The PDK used here is IHP SG13G2 with a modified .lib file: the timing, capacitance and power values were changed, while the .lef, .gds and wire RC files are unchanged. All results below are for the modified .lib, and differ from what the original PDK gives.

[src/rtl/seg_scan_ctrl_pkg.sv]
// Shared constants, types and hex segment table for the scan controller.
// Segment bits are a..g with [0] = a.
package seg_scan_ctrl_pkg;

  localparam int NDIG = 4;

  localparam logic [3:0] AN_OFF  = 4'hF;
  localparam logic [6:0] SEG_OFF = 7'h7F;

  // Active-high a..g, entry 15 first.
  localparam logic [15:0][6:0] HEX_SEG = {
    7'h71, 7'h79, 7'h5E, 7'h39,
    7'h7C, 7'h77, 7'h6F, 7'h7F,
    7'h07, 7'h7D, 7'h6D, 7'h66,
    7'h4F, 7'h5B, 7'h06, 7'h3F
  };

  typedef enum logic {
    SL_BLANK,
    SL_DRIVE
  } slot_e;

  typedef struct packed {
    logic [15:0] value;
    logic [3:0]  blank;
    logic [3:0]  dp;
  } disp_t;

endpackage

[src/rtl/seg_scan_ctrl_if.sv]
// Update handshake bundle: upd_valid/upd_ready plus value, blank, dp.
// master = requester, slave = scan controller.
interface seg_scan_ctrl_if;

  logic        upd_valid;
  logic        upd_ready;
  logic [15:0] value;
  logic [3:0]  blank;
  logic [3:0]  dp;

  modport master (
    output upd_valid, value, blank, dp,
    input  upd_ready
  );

  modport slave (
    input  upd_valid, value, blank, dp,
    output upd_ready
  );

endinterface

[src/rtl/seg_scan_ctrl_hex.sv]
// seg_hex_decode: nibble -> active-high a..g segments.
// Ports: nib (4-bit in), seg (7-bit out).
module seg_hex_decode
  import seg_scan_ctrl_pkg::*;
(
  input  logic [3:0] nib,
  output logic [6:0] seg
);

  assign seg = HEX_SEG[nib];

endmodule

[src/rtl/seg_scan_ctrl.sv]
// Four-digit common-anode seven-segment scan controller.
// Ports: clk, rst_n, en, upd (slave), anode, light, dp_n, frame_done.
module seg_scan_ctrl
  import seg_scan_ctrl_pkg::*;
#(
  parameter int PRESCALER = 50000,
  parameter int GUARD     = 16
) (
  input  logic            clk,
  input  logic            rst_n,
  input  logic            en,
  seg_scan_ctrl_if.slave  upd,
  output logic [3:0]      anode,
  output logic [6:0]      light,
  output logic            dp_n,
  output logic            frame_done
);

  localparam int CW = $clog2(PRESCALER);
  localparam logic [CW-1:0] CMAX = CW'(PRESCALER - 1);
  localparam logic [CW-1:0] GEND = CW'(GUARD);
  localparam slot_e ST_RST =
    (GUARD > 0) ? SL_BLANK : SL_DRIVE;

  logic [CW-1:0] cnt, cnt_nxt;
  logic [1:0]    idx, idx_nxt;
  slot_e         st, st_nxt;

  disp_t pend, shadow;
  logic  pend_full;
  logic  bnd, commit, take;

  logic [6:0] seg;
  logic [3:0] an_nxt;
  logic [6:0] light_nxt;
  logic       dpn_nxt;

  seg_hex_decode u_dec (
    .nib (shadow.value[{idx, 2'b00} +: 4]),
    .seg (seg)
  );

  assign bnd    = en && (cnt == CMAX)
                  && (idx == 2'd3);
  assign commit = pend_full && (bnd || !en);
  assign take   = upd.upd_valid && !pend_full;

  assign upd.upd_ready = !pend_full;

  // Timebase and slot state; st mirrors
  // cnt < GUARD one cycle ahead.
  always_comb begin
    cnt_nxt = '0;
    idx_nxt = '0;
    if (en) begin
      if (cnt == CMAX) begin
        cnt_nxt = '0;
        idx_nxt = idx + 2'd1;
      end else begin
        cnt_nxt = cnt + 1'b1;
        idx_nxt = idx;
      end
    end
    st_nxt = (cnt_nxt < GEND)
             ? SL_BLANK : SL_DRIVE;
  end

  // Pin values for next cycle.
  always_comb begin
    an_nxt    = AN_OFF;
    light_nxt = SEG_OFF;
    dpn_nxt   = 1'b1;
    unique case (st)
      SL_BLANK: ;
      SL_DRIVE: begin
        if (en && !shadow.blank[idx]) begin
          an_nxt[idx] = 1'b0;
          light_nxt   = ~seg;
          dpn_nxt     = ~shadow.dp[idx];
        end
      end
      default: ;
    endcase
  end

  always_ff @(posedge clk) begin
    if (!rst_n) begin
      cnt        <= '0;
      idx        <= '0;
      st         <= ST_RST;
      anode      <= AN_OFF;
      light      <= SEG_OFF;
      dp_n       <= 1'b1;
      frame_done <= 1'b0;
    end else begin
      cnt        <= cnt_nxt;
      idx        <= idx_nxt;
      st         <= st_nxt;
      anode      <= an_nxt;
      light      <= light_nxt;
      dp_n       <= dpn_nxt;
      frame_done <= bnd;
    end
  end

  // Pending commits only at a frame
  // boundary, or at once while dark.
  always_ff @(posedge clk) begin
    if (!rst_n) begin
      pend_full    <= 1'b0;
      pend         <= '0;
      shadow.value <= 16'h0000;
      shadow.blank <= 4'hF;
      shadow.dp    <= 4'h0;
    end else if (commit) begin
      shadow    <= pend;
      pend_full <= 1'b0;
    end else if (take) begin
      pend.value <= upd.value;
      pend.blank <= upd.blank;
      pend.dp    <= upd.dp;
      pend_full  <= 1'b1;
    end
  end

endmodule

[src/flat_wrapper.sv]
// flat-port wrapper written by rule: the top's interface ports become plain ports
module seg_scan_ctrl_flat import seg_scan_ctrl_pkg::*;
#(
  parameter int PRESCALER = 50000,
  parameter int GUARD     = 16
)
  (clk, rst_n, en, anode, light, dp_n, frame_done, upd_upd_valid, upd_value, upd_blank, upd_dp, upd_upd_ready);
  seg_scan_ctrl_if upd_i ();
  input  logic clk;
  input  logic rst_n;
  input  logic en;
  output logic [3:0] anode;
  output logic [6:0] light;
  output logic dp_n;
  output logic frame_done;
  input wire logic [$bits(upd_i.upd_valid)-1:0] upd_upd_valid;
  input wire logic [$bits(upd_i.value)-1:0] upd_value;
  input wire logic [$bits(upd_i.blank)-1:0] upd_blank;
  input wire logic [$bits(upd_i.dp)-1:0] upd_dp;
  output wire logic [$bits(upd_i.upd_ready)-1:0] upd_upd_ready;
  assign upd_i.upd_valid = upd_upd_valid;
  assign upd_i.value = upd_value;
  assign upd_i.blank = upd_blank;
  assign upd_i.dp = upd_dp;
  assign upd_upd_ready = upd_i.upd_ready;
  seg_scan_ctrl #(.PRESCALER(PRESCALER), .GUARD(GUARD)) u_core (.clk(clk), .rst_n(rst_n), .en(en), .upd(upd_i), .anode(anode), .light(light), .dp_n(dp_n), .frame_done(frame_done));
endmodule
[config.mk]
export PLATFORM = ihp-sg13g2
export DESIGN_NAME = seg_scan_ctrl_flat
export DESIGN_NICKNAME = d
export VERILOG_FILES = /design/src/rtl/seg_scan_ctrl_pkg.sv /design/src/rtl/seg_scan_ctrl_if.sv /design/src/rtl/seg_scan_ctrl_hex.sv /design/src/rtl/seg_scan_ctrl.sv /design/src/flat_wrapper.sv
export SDC_FILE = /design/constraint.sdc
export NUM_CORES = 1
export LEC_CHECK = 0
export BUFFER_PORTS_ARGS = -buffer_cell sg13g2_buf_1
export CAP_MARGIN = 20
export CORE_MARGIN = 22
export CORE_UTILIZATION = 50
export DETAILED_ROUTE_END_ITERATION = 8
export HOLD_SLACK_MARGIN = 0.1
export LIB_FILES = /design/modified/sg13g2_stdcell_typ_1p20V_25C.lib
export PLACE_DENSITY = 0.71
export REMOVE_ABC_BUFFERS = 1
export SLEW_MARGIN = 20
export SYNTH_ARGS = -nofsm -noshare
export SYNTH_HDL_FRONTEND = slang
export SYNTH_SLANG_ARGS = --single-unit
[constraint.sdc]
create_clock -name clk -period 4.6 [get_ports clk]
set_input_delay 1.38 -clock clk [delete_from_list [all_inputs] [get_ports clk]]
set_output_delay 1.38 -clock clk [all_outputs]
set_load 0.05 [all_outputs]
[ihp-sg13g2_excerpts/config.mk]
# Excerpt of ihp-sg13g2/config.mk
# A value set with ?= is a default, which the design's own settings replace.
export DONT_USE_CELLS += \
sg13g2_lgcp_1 \
sg13g2_sighold \
sg13g2_slgcp_1 \
sg13g2_dfrbp_2
export CORE_MARGIN ?= 17.5
export PLACE_DENSITY ?= 0.65
export MIN_ROUTING_LAYER    ?= Metal2
export MAX_ROUTING_LAYER    ?= Metal5
[ihp-sg13g2_excerpts/tech.lef]
# Excerpt of ihp-sg13g2/lef/sg13g2_tech.lef
LAYER Metal1
  TYPE ROUTING ;
  DIRECTION HORIZONTAL ;
  PITCH 0.42 ;
  WIDTH 0.16 ;
END Metal1
LAYER Metal2
  TYPE ROUTING ;
  DIRECTION VERTICAL ;
  PITCH 0.48 ;
  WIDTH 0.20 ;
END Metal2
LAYER Metal3
  TYPE ROUTING ;
  DIRECTION HORIZONTAL ;
  PITCH 0.42 ;
  WIDTH 0.20 ;
END Metal3
LAYER Metal4
  TYPE ROUTING ;
  DIRECTION VERTICAL ;
  PITCH 0.48 ;
  WIDTH 0.20 ;
END Metal4
LAYER Metal5
  TYPE ROUTING ;
  DIRECTION HORIZONTAL ;
  PITCH 0.42 ;
  WIDTH 0.20 ;
END Metal5
# Excerpt of ihp-sg13g2/lef/sg13g2_stdcell.lef
SITE CoreSite
  CLASS CORE ;
  SIZE 0.48 BY 3.78 ;
END CoreSite
[ihp-sg13g2_excerpts/setRC.tcl]
# Excerpt of ihp-sg13g2/setRC.tcl
# Resistance in kohm and capacitance in pF, per um of wire. Final timing uses extracted values instead.
set_layer_rc -layer Metal2 -resistance 2.53519E-03 -capacitance 1.69121E-04
set_layer_rc -layer Metal3 -resistance 1.54329E-03 -capacitance 1.82832E-04
set_layer_rc -layer Metal4 -resistance 6.31424E-04 -capacitance 1.66454E-04
set_layer_rc -layer Metal5 -resistance 6.84051E-04 -capacitance 8.57431E-05
set_wire_rc -signal -resistance 2.07259E-03 -capacitance 1.73072E-04
set_wire_rc -clock -resistance 2.48603E-03 -capacitance 1.44812E-04
[ihp-sg13g2_excerpts/modified/cells.lib]
/* modified .lib: these are not the original PDK's values */
/* Excerpt of the modified library that the flow read. It holds, for a selection of cell families,
   the type with the most total area after synthesis of the first run. Some cells of the worst setup
   path after synthesis of the first run are included. Some of that path's arcs have their delay
   table, with only the index points near the path's slews and loads. Where several tables fit an
   arc's edges, the slowest sets its delay; tables that set no delay on this path are left out.
   Further tables are examples, with their first few index points only. Everything else is left out.
   */
/* /design/modified/sg13g2_stdcell_typ_1p20V_25C.lib (modified) */
library (sg13g2_stdcell_typ_1p20V_25C) {
  delay_model : table_lookup;
  capacitive_load_unit (1,pf);
  leakage_power_unit : "1pW";
  time_unit : "1ns";
  voltage_unit : "1V";
  input_threshold_pct_fall : 50;
  input_threshold_pct_rise : 50;
  nom_voltage : 1.2;
  output_threshold_pct_fall : 50;
  output_threshold_pct_rise : 50;
  slew_lower_threshold_pct_fall : 20;
  slew_lower_threshold_pct_rise : 20;
  slew_upper_threshold_pct_fall : 80;
  slew_upper_threshold_pct_rise : 80;
  power_lut_template (POWER_7x7ds1) {
    variable_1 : input_transition_time;
    variable_2 : total_output_net_capacitance;
  }
  lu_table_template (TIMING_DELAY_7x7ds1) {
    variable_1 : input_net_transition;
    variable_2 : total_output_net_capacitance;
  }
  power_lut_template (passive_POWER_7x1ds1) {
    variable_1 : input_transition_time;
  }
  cell (sg13g2_a21oi_1) {
    area : 9.072;
    cell_leakage_power : 121.346;
    pin (Y) {
      direction : "output";
      function : "!((A1*A2)+B1)";
      timing () {
        related_pin : "A1";
        timing_sense : negative_unate;
        timing_type : combinational;
        cell_rise (TIMING_DELAY_7x7ds1) {
          index_1 ("0.0186, 0.0966, 0.174");
          index_2 ("0.001, 0.0234");
          values ( \
            "0.0576995, 0.219805", \
            "0.0893568, 0.259729", \
            "0.106686, 0.293296" \
          );
        }
      }
    }
    pin (A1) {
      direction : "input";
      capacitance : 0.00394824;
    }
    pin (A2) {
      direction : "input";
      capacitance : 0.00399483;
    }
    pin (B1) {
      direction : "input";
      capacitance : 0.00377056;
    }
  }
  cell (sg13g2_and2_1) {
    area : 9.072;
    cell_leakage_power : 104.584;
    pin (X) {
      direction : "output";
      function : "(A*B)";
      timing () {
        related_pin : "B";
        timing_sense : positive_unate;
        timing_type : combinational;
        cell_fall (TIMING_DELAY_7x7ds1) {
          index_1 ("0.0186, 0.0966");
          index_2 ("0.001, 0.0234, 0.039");
          values ( \
            "0.0442403, 0.0849348, 0.110173", \
            "0.0701034, 0.111612, 0.136954" \
          );
        }
      }
      internal_power () {
        related_pin : "B";
        rise_power (POWER_7x7ds1) {
          index_1 ("0.0186, 0.0966, 0.174");
          index_2 ("0.001, 0.0234");
          values ( \
            "0.00937661, 0.00985955", \
            "0.00908078, 0.0095131", \
            "0.00902689, 0.00938727" \
          );
        }
      }
    }
    pin (A) {
      direction : "input";
      capacitance : 0.00310192;
    }
    pin (B) {
      direction : "input";
      capacitance : 0.00309407;
    }
  }
  cell (sg13g2_buf_1) {
    area : 7.2576;
    pin (X) {
      direction : "output";
      function : "A";
      timing () {
        related_pin : "A";
        timing_sense : positive_unate;
        timing_type : combinational;
        cell_rise (TIMING_DELAY_7x7ds1) {
          index_1 ("0.0186, 0.0966, 0.174");
          index_2 ("0.001, 0.0234, 0.039, 0.0648");
          values ( \
            "0.057156, 0.132612, 0.182725, 0.265442", \
            "0.0954204, 0.171612, 0.221806, 0.304393", \
            "0.119356, 0.196396, 0.246494, 0.329221" \
          );
        }
      }
    }
    pin (A) {
      direction : "input";
      capacitance : 0.00219549;
    }
  }
  cell (sg13g2_buf_8) {
    area : 23.5872;
    cell_leakage_power : 734.251;
    pin (X) {
      direction : "output";
      function : "A";
    }
    pin (A) {
      direction : "input";
      capacitance : 0.00830881;
    }
  }
  cell (sg13g2_dfrbpq_1) {
    area : 48.9888;
    cell_leakage_power : 648.355;
    pin (Q) {
      direction : "output";
      function : "IQ";
      timing () {
        related_pin : "CLK";
        timing_sense : non_unate;
        timing_type : rising_edge;
        cell_rise (TIMING_DELAY_7x7ds1) {
          index_1 ("0.0186, 0.0966, 0.174");
          index_2 ("0.001, 0.0234");
          values ( \
            "0.200079, 0.283592", \
            "0.24817, 0.332419", \
            "0.281027, 0.36512" \
          );
        }
      }
    }
    pin (CLK) {
      direction : "input";
      capacitance : 0.00332362;
      internal_power () {
        rise_power (passive_POWER_7x1ds1) {
          index_1 ("0.0186, 0.0966");
          values ( \
            "0.0128143, 0.0123662" \
          );
        }
      }
    }
    pin (D) {
      direction : "input";
      capacitance : 0.00170354;
    }
    pin (RESET_B) {
      direction : "input";
      capacitance : 0.00610399;
    }
    ff (IQ,IQN) {
      clear : "RESET_B'";
      clocked_on : "CLK";
      next_state : "D";
    }
  }
  cell (sg13g2_inv_1) {
    area : 5.4432;
    cell_leakage_power : 85.0543;
    pin (Y) {
      direction : "output";
      function : "!(A)";
      timing () {
        related_pin : "A";
        timing_sense : negative_unate;
        timing_type : combinational;
        cell_rise (TIMING_DELAY_7x7ds1) {
          index_1 ("0.0186, 0.0966");
          index_2 ("0.001, 0.0234, 0.039");
          values ( \
            "0.0160405, 0.0662196, 0.0999469", \
            "0.0310701, 0.0993556, 0.134427" \
          );
        }
      }
    }
    pin (A) {
      direction : "input";
      capacitance : 0.00266673;
    }
  }
  cell (sg13g2_mux2_1) {
    area : 18.144;
    cell_leakage_power : 359.655;
    pin (X) {
      direction : "output";
      function : "(!S*A0)+(S*A1)";
      timing () {
        related_pin : "S";
        timing_sense : negative_unate;
        timing_type : combinational;
        when : "(A0 * !A1)";
        cell_fall (TIMING_DELAY_7x7ds1) {
          index_1 ("0.174, 0.3294, 0.6408");
          index_2 ("0.001, 0.0234, 0.039");
          values ( \
            "0.216458, 0.290251, 0.331017", \
            "0.250636, 0.324535, 0.365188", \
            "0.300627, 0.374553, 0.415313" \
          );
        }
      }
      internal_power () {
        related_pin : "S";
        rise_power (POWER_7x7ds1) {
          index_1 ("0.0186, 0.0966");
          index_2 ("0.001, 0.0234, 0.039");
          values ( \
            "0.0119813, 0.0124837, 0.01252", \
            "0.0118608, 0.0123377, 0.0124148" \
          );
        }
      }
    }
    pin (A0) {
      direction : "input";
      capacitance : 0.00350349;
    }
    pin (A1) {
      direction : "input";
      capacitance : 0.00363461;
    }
    pin (S) {
      direction : "input";
      capacitance : 0.00636339;
    }
  }
  cell (sg13g2_nand3_1) {
    area : 9.072;
    cell_leakage_power : 89.8003;
    pin (Y) {
      direction : "output";
      function : "!(A*B*C)";
      timing () {
        related_pin : "A";
        timing_sense : negative_unate;
        timing_type : combinational;
        cell_rise (TIMING_DELAY_7x7ds1) {
          index_1 ("0.0186, 0.0966, 0.174");
          index_2 ("0.001, 0.0234, 0.039");
          values ( \
            "0.0240815, 0.084024, 0.124668", \
            "0.0463365, 0.124426, 0.166377", \
            "0.0573799, 0.156532, 0.203317" \
          );
        }
      }
    }
    pin (A) {
      direction : "input";
      capacitance : 0.00287977;
    }
    pin (B) {
      direction : "input";
      capacitance : 0.00300949;
    }
    pin (C) {
      direction : "input";
      capacitance : 0.00297917;
    }
  }
  cell (sg13g2_nor2_1) {
    area : 7.2576;
    cell_leakage_power : 96.1913;
    pin (Y) {
      direction : "output";
      function : "!(A+B)";
    }
    pin (A) {
      direction : "input";
      capacitance : 0.00337515;
    }
    pin (B) {
      direction : "input";
      capacitance : 0.00324016;
    }
  }
  cell (sg13g2_nor2b_1) {
    area : 9.072;
    pin (Y) {
      direction : "output";
      function : "!(A+!B_N)";
      timing () {
        related_pin : "B_N";
        timing_sense : positive_unate;
        timing_type : combinational;
        cell_rise (TIMING_DELAY_7x7ds1) {
          index_1 ("0.0186, 0.0966, 0.174");
          index_2 ("0.001, 0.0234");
          values ( \
            "0.0726095, 0.205231", \
            "0.106483, 0.239355", \
            "0.128259, 0.261313" \
          );
        }
      }
    }
    pin (A) {
      direction : "input";
      capacitance : 0.00324506;
    }
    pin (B_N) {
      direction : "input";
      capacitance : 0.00251518;
    }
  }
  cell (sg13g2_o21ai_1) {
    area : 9.072;
    cell_leakage_power : 117.775;
    pin (Y) {
      direction : "output";
      function : "!((A1+A2)*B1)";
      timing () {
        related_pin : "A1";
        timing_sense : negative_unate;
        timing_type : combinational;
        cell_rise (TIMING_DELAY_7x7ds1) {
          index_1 ("0.0186, 0.0966, 0.174");
          index_2 ("0.001, 0.0234, 0.039");
          values ( \
            "0.0721888, 0.241517, 0.357463", \
            "0.102976, 0.276515, 0.392766", \
            "0.122995, 0.306466, 0.423143" \
          );
        }
      }
    }
    pin (A1) {
      direction : "input";
      capacitance : 0.00380985;
    }
    pin (A2) {
      direction : "input";
      capacitance : 0.00377488;
    }
    pin (B1) {
      direction : "input";
      capacitance : 0.00362688;
    }
  }
  cell (sg13g2_or3_1) {
    area : 12.7008;
    cell_leakage_power : 114.608;
    pin (X) {
      direction : "output";
      function : "(A+B+C)";
      timing () {
        related_pin : "A";
        timing_sense : positive_unate;
        timing_type : combinational;
        cell_rise (TIMING_DELAY_7x7ds1) {
          index_1 ("0.0186, 0.0966, 0.174");
          index_2 ("0.001, 0.0234");
          values ( \
            "0.0735943, 0.150705", \
            "0.120204, 0.197764", \
            "0.151892, 0.230697" \
          );
        }
      }
    }
    pin (A) {
      direction : "input";
      capacitance : 0.00267206;
    }
    pin (B) {
      direction : "input";
      capacitance : 0.00260346;
    }
    pin (C) {
      direction : "input";
      capacitance : 0.00247517;
    }
  }
  cell (sg13g2_tiehi) {
    area : 7.2576;
    cell_leakage_power : 81.8732;
    pin (L_HI) {
      direction : "output";
      function : "1";
    }
  }
  cell (sg13g2_xnor2_1) {
    area : 14.5152;
    cell_leakage_power : 194.767;
    pin (Y) {
      direction : "output";
      function : "!(A^B)";
      timing () {
        related_pin : "A";
        timing_sense : non_unate;
        timing_type : combinational;
        cell_rise (TIMING_DELAY_7x7ds1) {
          index_1 ("0.0186, 0.0966, 0.174");
          index_2 ("0.001, 0.0234");
          values ( \
            "0.0712589, 0.244204", \
            "0.107339, 0.286344", \
            "0.129752, 0.322741" \
          );
        }
      }
    }
    pin (A) {
      direction : "input";
      capacitance : 0.00584666;
    }
    pin (B) {
      direction : "input";
      capacitance : 0.00529184;
    }
  }
}
(results with the modified .lib)
## Word-level counts from Yosys, hierarchy flattened

Memories as Yosys holds them, arrays and structs flattened.
Cells that the tools add are included.

- $add $sub $neg: 2
- Magnitude comparators: 4
- Eq/ne operators: 2
- Shift-type cells: 1
- Mux-type cells: 10
- Bitwise logic cells: 5
- Reductions and logical operators: 14

Operators with widths:

| kind | number |
|---|---|
| $mux 16 | 2 |
| $add 16x1->16 const B | 1 |
| $eq 16x16->1 const B | 1 |
| $lt 16x5->1 const B | 1 |
| $shiftx 16x5->4 | 1 |
| $mux 7 | 1 |
| $not 7->7 | 1 |
| $logic_and 1x1->1 | 6 |
| $lt 4x5->1 const B | 1 |
| $bmux 1 s2 | 2 |
| $mux 1 | 4 |
| $not 4->4 | 1 |
| $reduce_and 2->1 | 2 |
| $logic_not 1->1 | 3 |
| $lt 2x3->1 const B | 1 |
| $not 1->1 | 3 |
| $reduce_and 3->1 | 1 |
| $add 2x1->2 const B | 1 |
| $demux 1 s2 | 1 |
| $eq 2x2->1 const B | 1 |
| $ge 2x1->1 const B | 1 |
| $reduce_or 2->1 | 1 |
| $logic_or 1x1->1 | 1 |

- Register bits after elaboration: 81
- ROM bits: 112
- Input bits: 28
- Output and inout bits: 14
- Word-level logic and storage cells: 53
- Memories kept: 1

Memories:

| name | words | bits a word | rd ports | clocked after memory_dff | write ports | line | text |
|---|---|---|---|---|---|---|---|
| (no name shown) | 16 | 7 | 1 | 0 | 0 | seg_scan_ctrl_hex.sv:10 | `assign seg = HEX_SEG[nib];` |

## Logic depth before layout (Yosys ltp)

Gate-level depths: netlist of the first run.

- Depth in word-level cells: 7
- Mapped depth: 9
- Mapped depth without buffers: 6

## Modules after synthesis

A second synthesis of the first run with hierarchy kept.

- Cells, all modules: 362
- Area, all modules: 7,259.3 um^2

Modules (own cells, without submodules):

| module | times used | cells each | area each (um^2) | seq. area each (um^2) |
|---|---|---|---|---|
| seg_scan_ctrl | 1 | 327 | 6,874.7 | 3,968.1 |
| seg_hex_decode | 1 | 35 | 384.5 | 0.0 |

## Least setup slack after synthesis of the first run

No wires, ideal clock.

- Path kind: in2reg
- From: input upd_upd_valid
- To: register u_core.pend[10] in the netlist's numbering
- Setup time: 0.148 ns
- Data arrival time: 2.244 ns
- Data required time: 4.452 ns
- Setup slack: 2.208 ns
- Cell stages on the path: 5
- Path buffers: 2
- Cells stage by stage: nor2b_1 buf_1 buf_1 mux2_1 and2_1

- Cells in the longest elaborated chain, start to end: 2

Ends and longest elaborated chain:

| element | line | text |
|---|---|---|
| from (decl) | flat_wrapper.sv:16 | `input wire logic [$bits(upd_i.upd_valid)-1:0] upd_upd_valid;` |
| $logic_and 1x1->1 | seg_scan_ctrl.sv:46 | `assign take = upd.upd_valid && !pend_full;` |
| $reduce_and 2->1 (no line) | n/a |  |
| to (decl) | seg_scan_ctrl.sv:29 | `disp_t pend, shadow;` |

No other way between the ends.
A chain may end at the register's enable or synchronous reset.

## Final worst setup path of the first run

- From: register u_core.cnt[0]
- To: register u_core.shadow[15] in the netlist's numbering

- Cells in the longest elaborated chain, start to end: 5

Ends and longest elaborated chain:

| element | line | text |
|---|---|---|
| from (decl) | seg_scan_ctrl.sv:25 | `logic [CW-1:0] cnt, cnt_nxt;` |
| from (signal assigned) | seg_scan_ctrl.sv:96 | `cnt <= cnt_nxt;` |
| $eq 16x16->1 | seg_scan_ctrl.sv:43 | `assign bnd = en && (cnt == CMAX)` |
| $logic_and 1x1->1 | seg_scan_ctrl.sv:43 |  |
| $logic_and 1x1->1 | seg_scan_ctrl.sv:44 | `&& (idx == 2'd3);` |
| $logic_or 1x1->1 | seg_scan_ctrl.sv:45 | `assign commit = pend_full && (bnd \|\| !en);` |
| $logic_and 1x1->1 | seg_scan_ctrl.sv:45 |  |
| to (signal assigned) | seg_scan_ctrl.sv:116 | `shadow <= pend;` |
| to (decl) | seg_scan_ctrl.sv:29 |  |

No other way between the ends.

## Use of the excerpt's cells after synthesis of the first run

Instances and area:

| cell | number | total area (um^2) |
|---|---|---|
| dfrbpq_1 | 81 | 3,968.1 |
| mux2_1 | 39 | 707.6 |
| and2_1 | 48 | 435.5 |
| nor2_1 | 32 | 232.2 |
| nand3_1 | 18 | 163.3 |
| xnor2_1 | 11 | 159.7 |
| buf_8 | 4 | 94.3 |
| buf_1 | 10 | 72.6 |
| o21ai_1 | 7 | 63.5 |
| a21oi_1 | 4 | 36.3 |
| inv_1 | 6 | 32.7 |
| nor2b_1 | 3 | 27.2 |
| or3_1 | 2 | 25.4 |
| tiehi | 1 | 7.3 |
| types not in the excerpt (20) | 82 | 1,121.2 |
| total | 348 | 7,146.8 |

## Slew, load and delay along the worst setup path after synthesis of the first run

No wires, ideal clock.

- Path kind: in2reg
- Arrival at the input port: 1.3800 ns

Arcs:

| cell | timing arc | transitions | input transition (ns) | output load (pF) | arc delay (ns) | arrival at the output (ns) |
|---|---|---|---|---|---|---|
| nor2b_1 | B_N to Y | rise to rise | 0.0000 | 0.0022 | 0.0718 | 1.4518 |
| buf_1 | A to X | rise to rise | 0.0442 | 0.0301 | 0.1671 | 1.6188 |
| buf_1 | A to X | rise to rise | 0.1505 | 0.0642 | 0.3198 | 1.9387 |
| mux2_1 | S to X | rise to fall | 0.3089 | 0.0030 | 0.2528 | 2.1915 |
| and2_1 | B to X | fall to fall | 0.0399 | 0.0017 | 0.0526 | 2.2441 |

- Data arrival time: 2.2441 ns
- Data required time: 4.4517 ns
- Setup slack: 2.2076 ns

(results with the modified .lib)
==> results of run 1 <==
-- area by class of cell --
| cell class | instances | area, um2 |
|---|---|---|
| Clock buffer | 32 | 609.6 |
| Multi-Input combinational cell | 241 | 2874 |
| Sequential cell | 81 | 3968 |
| Fill cell | 717 | 5427 |
| Tie cell | 81 | 587.9 |
| Inverter | 6 | 32.66 |
| Timing Repair Buffer | 62 | 450.0 |
-- critical path: cells and delay by family, from the launching register on --
kind            cells  cell delay, ps
simple gates        3             830
buf+inv             2             580
flops               1             310
compound gates      1             270
mux                 1             250
-- logic make-up after synthesis --
| kind of cell | count (synthesis) | synth area share |
|---|---|---|
| multiplexers | 53 | 0.1508 |
| AO/OA/AOI/OAI | 15 | 0.02106 |
| flip-flops | 81 | 0.5552 |
| AND/OR/NAND/NOR | 153 | 0.1896 |
| buffers and inverters | 25 | 0.04164 |
| XOR/XNOR | 20 | 0.04062 |
| other | 1 | 0.001015 |
-- registers in the layout, indices dropped and copies added, names as in the netlist --
signal and cells:
u_core.anode 4, u_core.dp_n 1, u_core.pend_full 1, u_core.st 1, u_core.cnt 16, u_core.frame_done 1, u_core.shadow 24, u_core.light 7
u_core.pend 24, u_core.idx 2
-- power by group --
part | total [mW] | switching (mW) | internal [mW]
clock network | 0.516 | 0.208 | 0.308
logic | 0.0769 | 0.0356 | 0.0412
registers | 1.12 | 0.00840 | 1.11
-- path summary, 6_finish.rpt --
check,startpoint,to,cells after the start
setup reg to reg,u_core.cnt[0],u_core.shadow[15],7
hold reg to reg,u_core.pend[6],u_core.shadow[6],2
hold / removal,u_core.pend[6],u_core.shadow[6],2
setup / recovery,u_core.cnt[0],u_core.shadow[15],7
-- metrics by stage --
step	worst slack [ps]	hold slack (ps)	total power [mW]	cells	instance area, um2
finish	2223	383.7	1.708	503	8522
global route	1998	418.0	1.758	503	8522
CTS	2197	390.8	1.721	503	8522
detailed placement	1809	375.0	1.206	471	7913
global placement	1829	367.8	1.204	471	7913
floorplan	1680	346.3	1.189	409	7463
-- metal layers --
layer   wire length [um]  vias to the layer above
Metal1                 -                     1466
Metal2              5625                     1037
Metal3              4443                       28
Metal5                 0                        -
Metal4               211                        0
-- cells in the final DEF, fill, tap and decap left out, drive strengths merged, types with 5 or more instances in the layout --
cell	instances
nand4	9
mux2	48
nor2	32
and2	48
o21ai	7
nand3	18
xor2	9
dfrbpq	81
xnor2	11
buf	94
nand2b	11
nand2	19
tiehi	81
mux4	5
inv	6
a21oi	6
-- Yosys cell counts, types with 3 or more instances --
cell type  count  area share
dfrbpq_1      81        0.56
and2_1        48       0.061
mux2_1        39       0.099
nor2_1        32       0.032
nand2_1       19       0.019
nand3_1       18       0.023
nand2b_1      11       0.014
xnor2_1       11       0.022
buf_1         10       0.010
mux2_2         9       0.025
nand4_1        9       0.014
xor2_1         9       0.018
o21ai_1        7      0.0089
inv_1          6      0.0046
mux4_1         5       0.027
a21oi_1        4      0.0051
buf_8          4       0.013
nor2b_1        3      0.0038
nor3_1         3      0.0038
==> results by group, run 1 <==
Clocking
  – H-tree levels: 4
  – CTS Buf Count: 17
  – Post-CTS setup buffer count: 0
  – Hold_buf cts: 0
  – Post-CTS sizing: 0
  – Worst-skew pair later-pin latency: 390 ps
  – Root Buffer: buf_4
  – CTS Buffer Depth: 2
  – CTS Sinks: 81
  – Reg clk slew, reported paths: 40 ps
  – TritonCTS clock tree: done

Detailed routing
  – Vias per std cell: 5.032
  – Detailed-route wire length per cell: 20.44 um
  – Drt first pass iters: 4
  – DRC errors left: 0
  – Via Count: 2531
  – Post-route ant nets: 0
  – Iteration-0 DRC Markers: 154
  – Total Wirelength: 10280 um

Setup path
  – Worst Path Class, Setup: flop to flop
  – CP max stage cell: nand4_1
  – Crit path max fanout: 8
  – Crit end category: flop
  – WP data required: 4850 ps
  – Worst setup SP type: flop
  – Crit path DAT: 2630 ps
  – CP peak stage delay: 390 ps
  – Critical-path cell list: nand4_1, or4_1, a21oi_2, buf_1, buf_1, mux2_2, and2_1
  – Most used cell along the critical path: buf_1
  – Setup slack, reg-to-reg: 2220 ps

Yosys
  – Synthesized area: 7147 um2
  – Most common flop cell mapped by yosys: dfrbpq_1
  – Syn avg cell area: 20.54 um2
  – Yosys warnings: 1
  – Post-synthesis cell count: 348
  – Sequential element share of the synthesized area: 0.5552
  – Distinct cell type count after synthesis: 34
  – Post-synthesis register bit count: 81

Timing
  – Min Tclk post-route: 2377 ps
  – Worst clock skew: 5.366 ps
  – Final period util: 0.5168
  – Hold Vio Cnt, Final: 0
  – RSZ-0062 raised after global routing: false
  – Final setup TNS: 0 ps
  – Max-fanout violation count: 1
  – Worst-margin pin slew: 523.5 ps
  – Rel. slew slack: 0.7912
  – Max Slew Vio Count: 0
  – Final setup vio count: 0
  – Fmax: 420.7 MHz

Global routing
  – Grt ovf: 0
  – Metal3 Track Usage GR: 0.08696
  – Largest net degree at the start of global routing: 17
  – Busiest grt layer: Metal2
  – Via count of the first global-routing pass: 2743
  – Antenna violations before repair: 0
  – First-pass GRT wire length: 17020 um
  – Metal4 usage: 0
  – Metal2 Resource Use GR: 0.1478
  – All-Layer GR Usage: 0.05685

Floorplan
  – DIE HEIGHT: 163.6 um
  – Tap Cells: 0
  – Initial Utilization: 0.5124
  – Die area: 26750 um2
  – Core area: 13950 um2
  – DIE WIDTH: 163.6 um
  – # rows: 31
  – I/O pin count: 42

Cells and area
  – Fraction of layout cells with a size suffix above 1: 0.08946
  – Synthesis-to-finish area growth: 19.24%
  – Final core utilization: 0.6110
  – Diodes inserted: 0
  – Nets: 518

Power and ir drop
  – Max IR drop VDD: 0.002161 V
  – Leakage: 516.9 nW
  – Pwr Density: 200.5 nW/um2

Place
  – # port buffers: 41
  – GPL Wtd Cong: 0.4926
  – Final HPWL DP: 7930 um

Worst hold path
  – Min-Delay Path Class: flop to flop

Run status
  – Status: finished with violations
  – Failing checks: max-fanout violations

Run
  – Number of max-cap violations: 0
No activity file was read; power rests on OpenSTA's default activity.
==> run 2, diff against run 1 <==
- clock period: 4.6 -> 2.3 ns (I/O delays scaled with it)
(results with the modified .lib)
==> results by group, run 2 (synthesized netlist as in run 1, its figures left out) <==
Global routing
  – Antenna violations before repair: 0 (unchanged)
  – Metal3 Track Usage GR: 0.09025 (+0.003294)
  – First-pass GRT wire length: 16980 um (-0.21%)
  – All-Layer GR Usage: 0.05730 (+0.0004500)
  – Via count of the first global-routing pass: 2722 (-0.77%)
  – Metal2 Resource Use GR: 0.1455 (-0.002244)
  – Busiest grt layer: Metal2
  – Largest net degree at the start of global routing: 17 (unchanged)
  – Grt ovf: 0 (unchanged)
  – Metal4 usage: 0 (unchanged)

Power and ir drop
  – Max IR drop VDD: 0.002771 V (+28%)
  – Leakage: 518.7 nW (+0.36%)
  – Pwr Total: 3.428 mW (+100%)
  – Pwr Density: 399.9 nW/um2 (+100%)

Setup path
  – Reg2Reg Depth: 7 (unchanged)
  – R2r startpoint: u_core.cnt[5]
  – Setup slack, reg-to-reg: 440 ps (-1780 ps)
  – CP peak stage delay: 330 ps (-60 ps)
  – Critical-path cell list: nor2_1, nand4_1, or4_1, a21oi_2, buf_1, mux2_2, and2_1
  – CP max stage cell: dfrbpq_1
  – WP data required: 2560 ps (-2290 ps)
  – Setup crit start: u_core.cnt[5]
  – Crit end category: flop
  – Crit path max fanout: 8 (unchanged)
  – Worst Path Class, Setup: flop to flop
  – Worst setup SP type: flop
  – Reg2Reg Capture Point: u_core.shadow[13]
  – Crit path DAT: 2110 ps (-520 ps)
  – Crit path to: u_core.shadow[13]

Clocking
  – Root Buffer: buf_4
  – Worst-skew pair later-pin latency: 390 ps (about the same)
  – CTS Buf Count: 17 (unchanged)
  – CTS Buffer Depth: 2 (unchanged)
  – H-tree levels: 4 (unchanged)
  – CTS Sinks: 81 (unchanged)
  – Hold_buf cts: 0 (unchanged)
  – Post-CTS setup buffer count: 0 (unchanged)
  – Reg clk slew, reported paths: 40 ps (about the same)
  – Post-CTS sizing: 0 (unchanged)
  – TritonCTS clock tree: done

Cells and area
  – Most frequent cells in the layout: dfrbpq_1, tiehi, buf_1, and2_1, mux2_1
  – Fill cell count: 709 (-1.1%)
  – Diodes inserted: 0 (unchanged)
  – Nets: 522 (+0.77%)
  – Largest regs: u_core.pend (24), u_core.shadow (24), u_core.cnt (16)
  – Fraction of layout cells with a size suffix above 1: 0.09467 (+0.005211)
  – Synthesis-to-finish area growth: 19.93%

Timing
  – Rel. slew slack: 0.8794 (+0.08819)
  – Max-fanout violation count: 1 (unchanged)
  – Worst-margin pin slew: 302.4 ps (-221.1 ps)
  – Hold Vio Cnt, Final: 0 (unchanged)
  – Final period util: 0.8080 (+0.2912)
  – Final setup TNS: 0 ps (unchanged)
  – Min Tclk post-route: 1858 ps (-518.7 ps)
  – RSZ-0062 raised after global routing: false
  – Fmax: 538.1 MHz (+28%)
  – Worst clock skew: 7.610 ps (+2.244 ps)
  – Final setup vio count: 0 (unchanged)
  – Max Slew Vio Count: 0 (unchanged)

Detailed routing
  – Iteration-0 DRC Markers: 140 (-9.1%)
  – Post-route ant nets: 0 (unchanged)
  – DRC errors left: 0 (unchanged)
  – Vias per std cell: 5.156 (+2.5%)
  – Total Wirelength: 10490 um (+2.1%)
  – Drt first pass iters: 4 (unchanged)
  – Via Count: 2614 (+3.3%)
  – Detailed-route wire length per cell: 20.69 um (+1.2%)

Floorplan
  – Initial Utilization: 0.5124 (unchanged)
  – Core area: 13950 um2 (unchanged)
  – Die area: 26750 um2 (unchanged)
  – DIE HEIGHT: 163.6 um (unchanged)
  – DIE WIDTH: 163.6 um (unchanged)
  – I/O pin count: 42 (unchanged)
  – Tap Cells: 0 (unchanged)
  – # rows: 31 (unchanged)

Place
  – # port buffers: 41 (unchanged)
  – GPL Wtd Cong: 0.4911 (-0.30%)
  – Final HPWL DP: 8061 um (+1.6%)

Worst hold path
  – Min-Delay Path Class: flop to flop
  – Hold path start: u_core.pend[5]

Run
  – Number of max-cap violations: 0 (unchanged)

Run status
  – Failing checks: max-fanout violations
  – Status: finished with violations
==> run 2: changes by cell type in the layout (fill, tap and decap cells not counted) <==
| cell | change |
|---|---|
| buf_1 | +1 |
| buf_2 | +2 |
| buf_8 | +1 |
==> run 2: worst min path at each step <==
stage                             to  slack (ps)  depth (start not counted)
finish              u_core.shadow[5]         380                          2
global route        u_core.shadow[5]         400                          2
CTS                 u_core.shadow[5]         390                          2
detailed placement  u_core.shadow[5]         370                          2
global placement    u_core.shadow[5]         370                          2
floorplan           u_core.shadow[4]         350                          2
==> run 2: final cells by class <==
| cell class | instances | area (um2) | area share |
|---|---|---|---|
| flip-flops and latches | 81 | 3968 | 0.4630 |
| multi-input cells | 241 | 2874 | 0.3353 |
| clock buffers | 32 | 609.6 | 0.07113 |
| tie cells | 81 | 587.9 | 0.06859 |
| repair buffers | 66 | 499.0 | 0.05821 |
| inverters | 6 | 32.66 | 0.003810 |
==> run 2: per-stage QoR <==
step,worst slack (ps),utilization,hold WS (ps),instances,area [um2]
2_1_floorplan,69.92,-,346.3,409,7463
3_3_place_gp,468.9,0.5708,367.1,475,7962
3_5_place_dp,417.4,0.5708,370.6,475,7962
4_1_cts,434.7,0.6145,385.4,507,8571
5_1_grt,310.4,0.6145,398.6,507,8571
6_report,441.6,0.6145,377.1,507,8571
==> run 2: power breakdown <==
part / internal (mW) / switching [mW]
registers: 2.21 / 0.0163
logic: 0.0844 / 0.0731
clock network: 0.616 / 0.424
total: 2.91 / 0.513
==> run 2: per-layer routing <==
layer	wire, um	share of wire
Metal2	5694	0.54
Metal3	4625	0.44
Metal4	148	0.014
Metal5	23	0.0022
==> run 2: critical path: cells and delay by family (launching register included) <==
kind / cells / cell delay [ps]
flip-flops: 1 / 330
multiplexers: 1 / 260
buffers and inverters: 1 / 270
AND/OR/NAND/NOR: 4 / 640
AO/OA/AOI/OAI: 1 / 210
==> run 3, diff against run 2 <==
- clock period: 2.3 -> 1.95 ns (I/O delays scaled with it)
(results with the modified .lib)
==> results by group, run 3 (synthesized netlist as in run 1, its figures left out) <==
Clocking
  – Worst-skew pair later-pin latency: 390 ps (about the same)
  – CTS Buf Count: 17 (unchanged)
  – H-tree levels: 4 (unchanged)
  – Reg clk slew, reported paths: 40 ps (about the same)
  – TritonCTS clock tree: done
  – CTS Buffer Depth: 2 (unchanged)
  – Root Buffer: buf_4
  – CTS Sinks: 81 (unchanged)

Setup path
  – Critical-path cell list: nor4_2, nand4_1, or4_1, a21oi_2, buf_2, mux2_2, and2_1
  – Worst Path Class, Setup: flop to flop
  – Crit end category: flop
  – Crit path max fanout: 8 (unchanged)
  – CP max stage cell: or4_1
  – WP data required: 2200 ps (-360 ps)
  – CP peak stage delay: 310 ps (-20 ps)
  – Worst setup SP type: flop
  – Crit path DAT: 2060 ps (-50 ps)
  – CP delay by family, top: simple AND/OR/NAND/NOR gates
  – Buf+Inv Stages, Crit Path: 1 (unchanged)

Floorplan
  – Core area: 13950 um2 (unchanged)
  – # rows: 31 (unchanged)
  – Die area: 26750 um2 (unchanged)
  – DIE HEIGHT: 163.6 um (unchanged)
  – Tap Cells: 0 (unchanged)
  – I/O pin count: 42 (unchanged)
  – DIE WIDTH: 163.6 um (unchanged)
  – Initial Utilization: 0.5124 (unchanged)

Timing
  – Worst-margin pin slew: 265.1 ps (-37.22 ps)
  – Final setup vio count: 0 (unchanged)
  – Hold Slack: 383.8 ps (+6.618 ps)
  – Max-fanout violation count: 1 (unchanged)
  – Rel. slew slack: 0.8943 (+0.01484)
  – Fmax: 553.5 MHz (+2.9%)
  – RSZ-0062 raised after global routing: false
  – Min Tclk post-route: 1807 ps (-51.77 ps)
  – Hold Vio Cnt, Final: 0 (unchanged)
  – Worst clock skew: 3.737 ps (-3.872 ps)
  – Final period util: 0.9265 (+0.1185)
  – Max Slew Vio Count: 0 (unchanged)
  – Final setup TNS: 0 ps (unchanged)

Cells and area
  – Synthesis-to-finish area growth: 20.49%
  – Most frequent cells in the layout: dfrbpq_1, tiehi, buf_1, and2_1, mux2_1
  – Diodes inserted: 0 (unchanged)
  – Nets: 528 (+1.1%)
  – Final cell count without fillers: 513 (+1.2%)
  – Fraction of layout cells with a size suffix above 1: 0.09942 (+0.004741)
  – Largest regs: u_core.pend (24), u_core.shadow (24), u_core.cnt (16)

Place
  – Final HPWL DP: 7984 um (-0.95%)
  – GPL Wtd Cong: 0.4906 (-0.10%)
  – Placed Cells: 481 (+1.3%)
  – # port buffers: 41 (unchanged)

Detailed routing
  – DRC errors left: 0 (unchanged)
  – Metal2 WL: 5722 um (+0.49%)
  – WL Metal4: 89 um (-40%)
  – Vias per std cell: 5.051 (-2.0%)
  – Via Count: 2591 (-0.88%)
  – Post-route ant nets: 0 (unchanged)
  – Detailed-route wire length per cell: 19.92 um (-3.7%)
  – Drt first pass iters: 4 (unchanged)
  – Routed wl Metal3: 4409 um (-4.7%)
  – Total Wirelength: 10220 um (-2.6%)
  – Iteration-0 DRC Markers: 110 (-21%)
  – Top sig layer: Metal4

Global routing
  – Antenna violations before repair: 0 (unchanged)
  – Largest net degree at the start of global routing: 17 (unchanged)
  – All-Layer GR Usage: 0.05673 (-0.0005625)
  – Grt ovf: 0 (unchanged)
  – Via count of the first global-routing pass: 2743 (+0.77%)
  – First-pass GRT wire length: 17070 um (+0.51%)

Power and ir drop
  – Max IR drop VDD: 0.007573 V (+170%)
  – Pwr Density: 468.3 nW/um2 (+17%)
  – Leakage: 508.7 nW (-1.9%)
  – Pwr Total: 4.033 mW (+18%)

Run
  – Number of max-cap violations: 0 (unchanged)

Run status
  – Failing checks: max-fanout violations
  – Status: finished with violations

Worst hold path
  – Min-Delay Path Class: flop to flop
[run 3: changes by cell type in the layout (fill, tap and decap cells not counted)]
cell / before / now
buf_4: 16 / 17
buf_8: 17 / 16
buf_2: 2 / 5
buf_1: 63 / 66
[run 3: worst paths after layout]
check	startpoint	end	slack (ps)	cells after the start
worst max-delay path	u_core.cnt[11]	u_core.shadow[12]	140	7
worst min-delay path	u_core.pend[5]	u_core.shadow[5]	380	2
worst max register to register	u_core.cnt[11]	u_core.shadow[12]	140	7
worst min register to register	u_core.pend[5]	u_core.shadow[5]	380	2
[run 3: cell type report]
| cell class | count | area [um2] |
|---|---|---|
| clock buffer | 32 | 609.6 |
| multi-input combinational | 241 | 2874 |
| timing repair buffer | 72 | 538.9 |
| sequential | 81 | 3968 |
| tie | 81 | 587.9 |
| fill | 719 | 5338 |
| inverter | 6 | 32.66 |
[run 3: metrics by stage]
step	utilization	area (um2)	setup WS [ps]
4_1_cts	0.6172	8609	84.38
6_report	0.6173	8611	143.4
3_3_place_gp	0.5735	8000	166.4
3_5_place_dp	0.5735	8000	121.9
2_1_floorplan	-	7463	-175.1
5_1_grt	0.6173	8611	2.416
[run 3: routing by layer]
layer   vias up  track usage
Metal1     1488            -
Metal2     1072       0.1450
Metal3       31      0.08867
Metal4        0            0
Metal5        -            0
[run 3: timing repair]
item	CTS	global route
endpoints found under the setup margin	0	4
setup buffers	0	0
resized for setup	0	1
hold buffers	0	0
[run 3: tightest hold or removal path, cell delays in order (launching register included)]
cell	delay, ps
dfrbpq_1	240
nand2_1	40
nand3_1	60
[run 3: where the power goes]
| part | switching (mW) | internal (mW) | total [mW] |
|---|---|---|---|
| sequential | 0.0194 | 2.61 | 2.63 |
| clock | 0.490 | 0.726 | 1.22 |
| combinational | 0.0851 | 0.0993 | 0.184 |
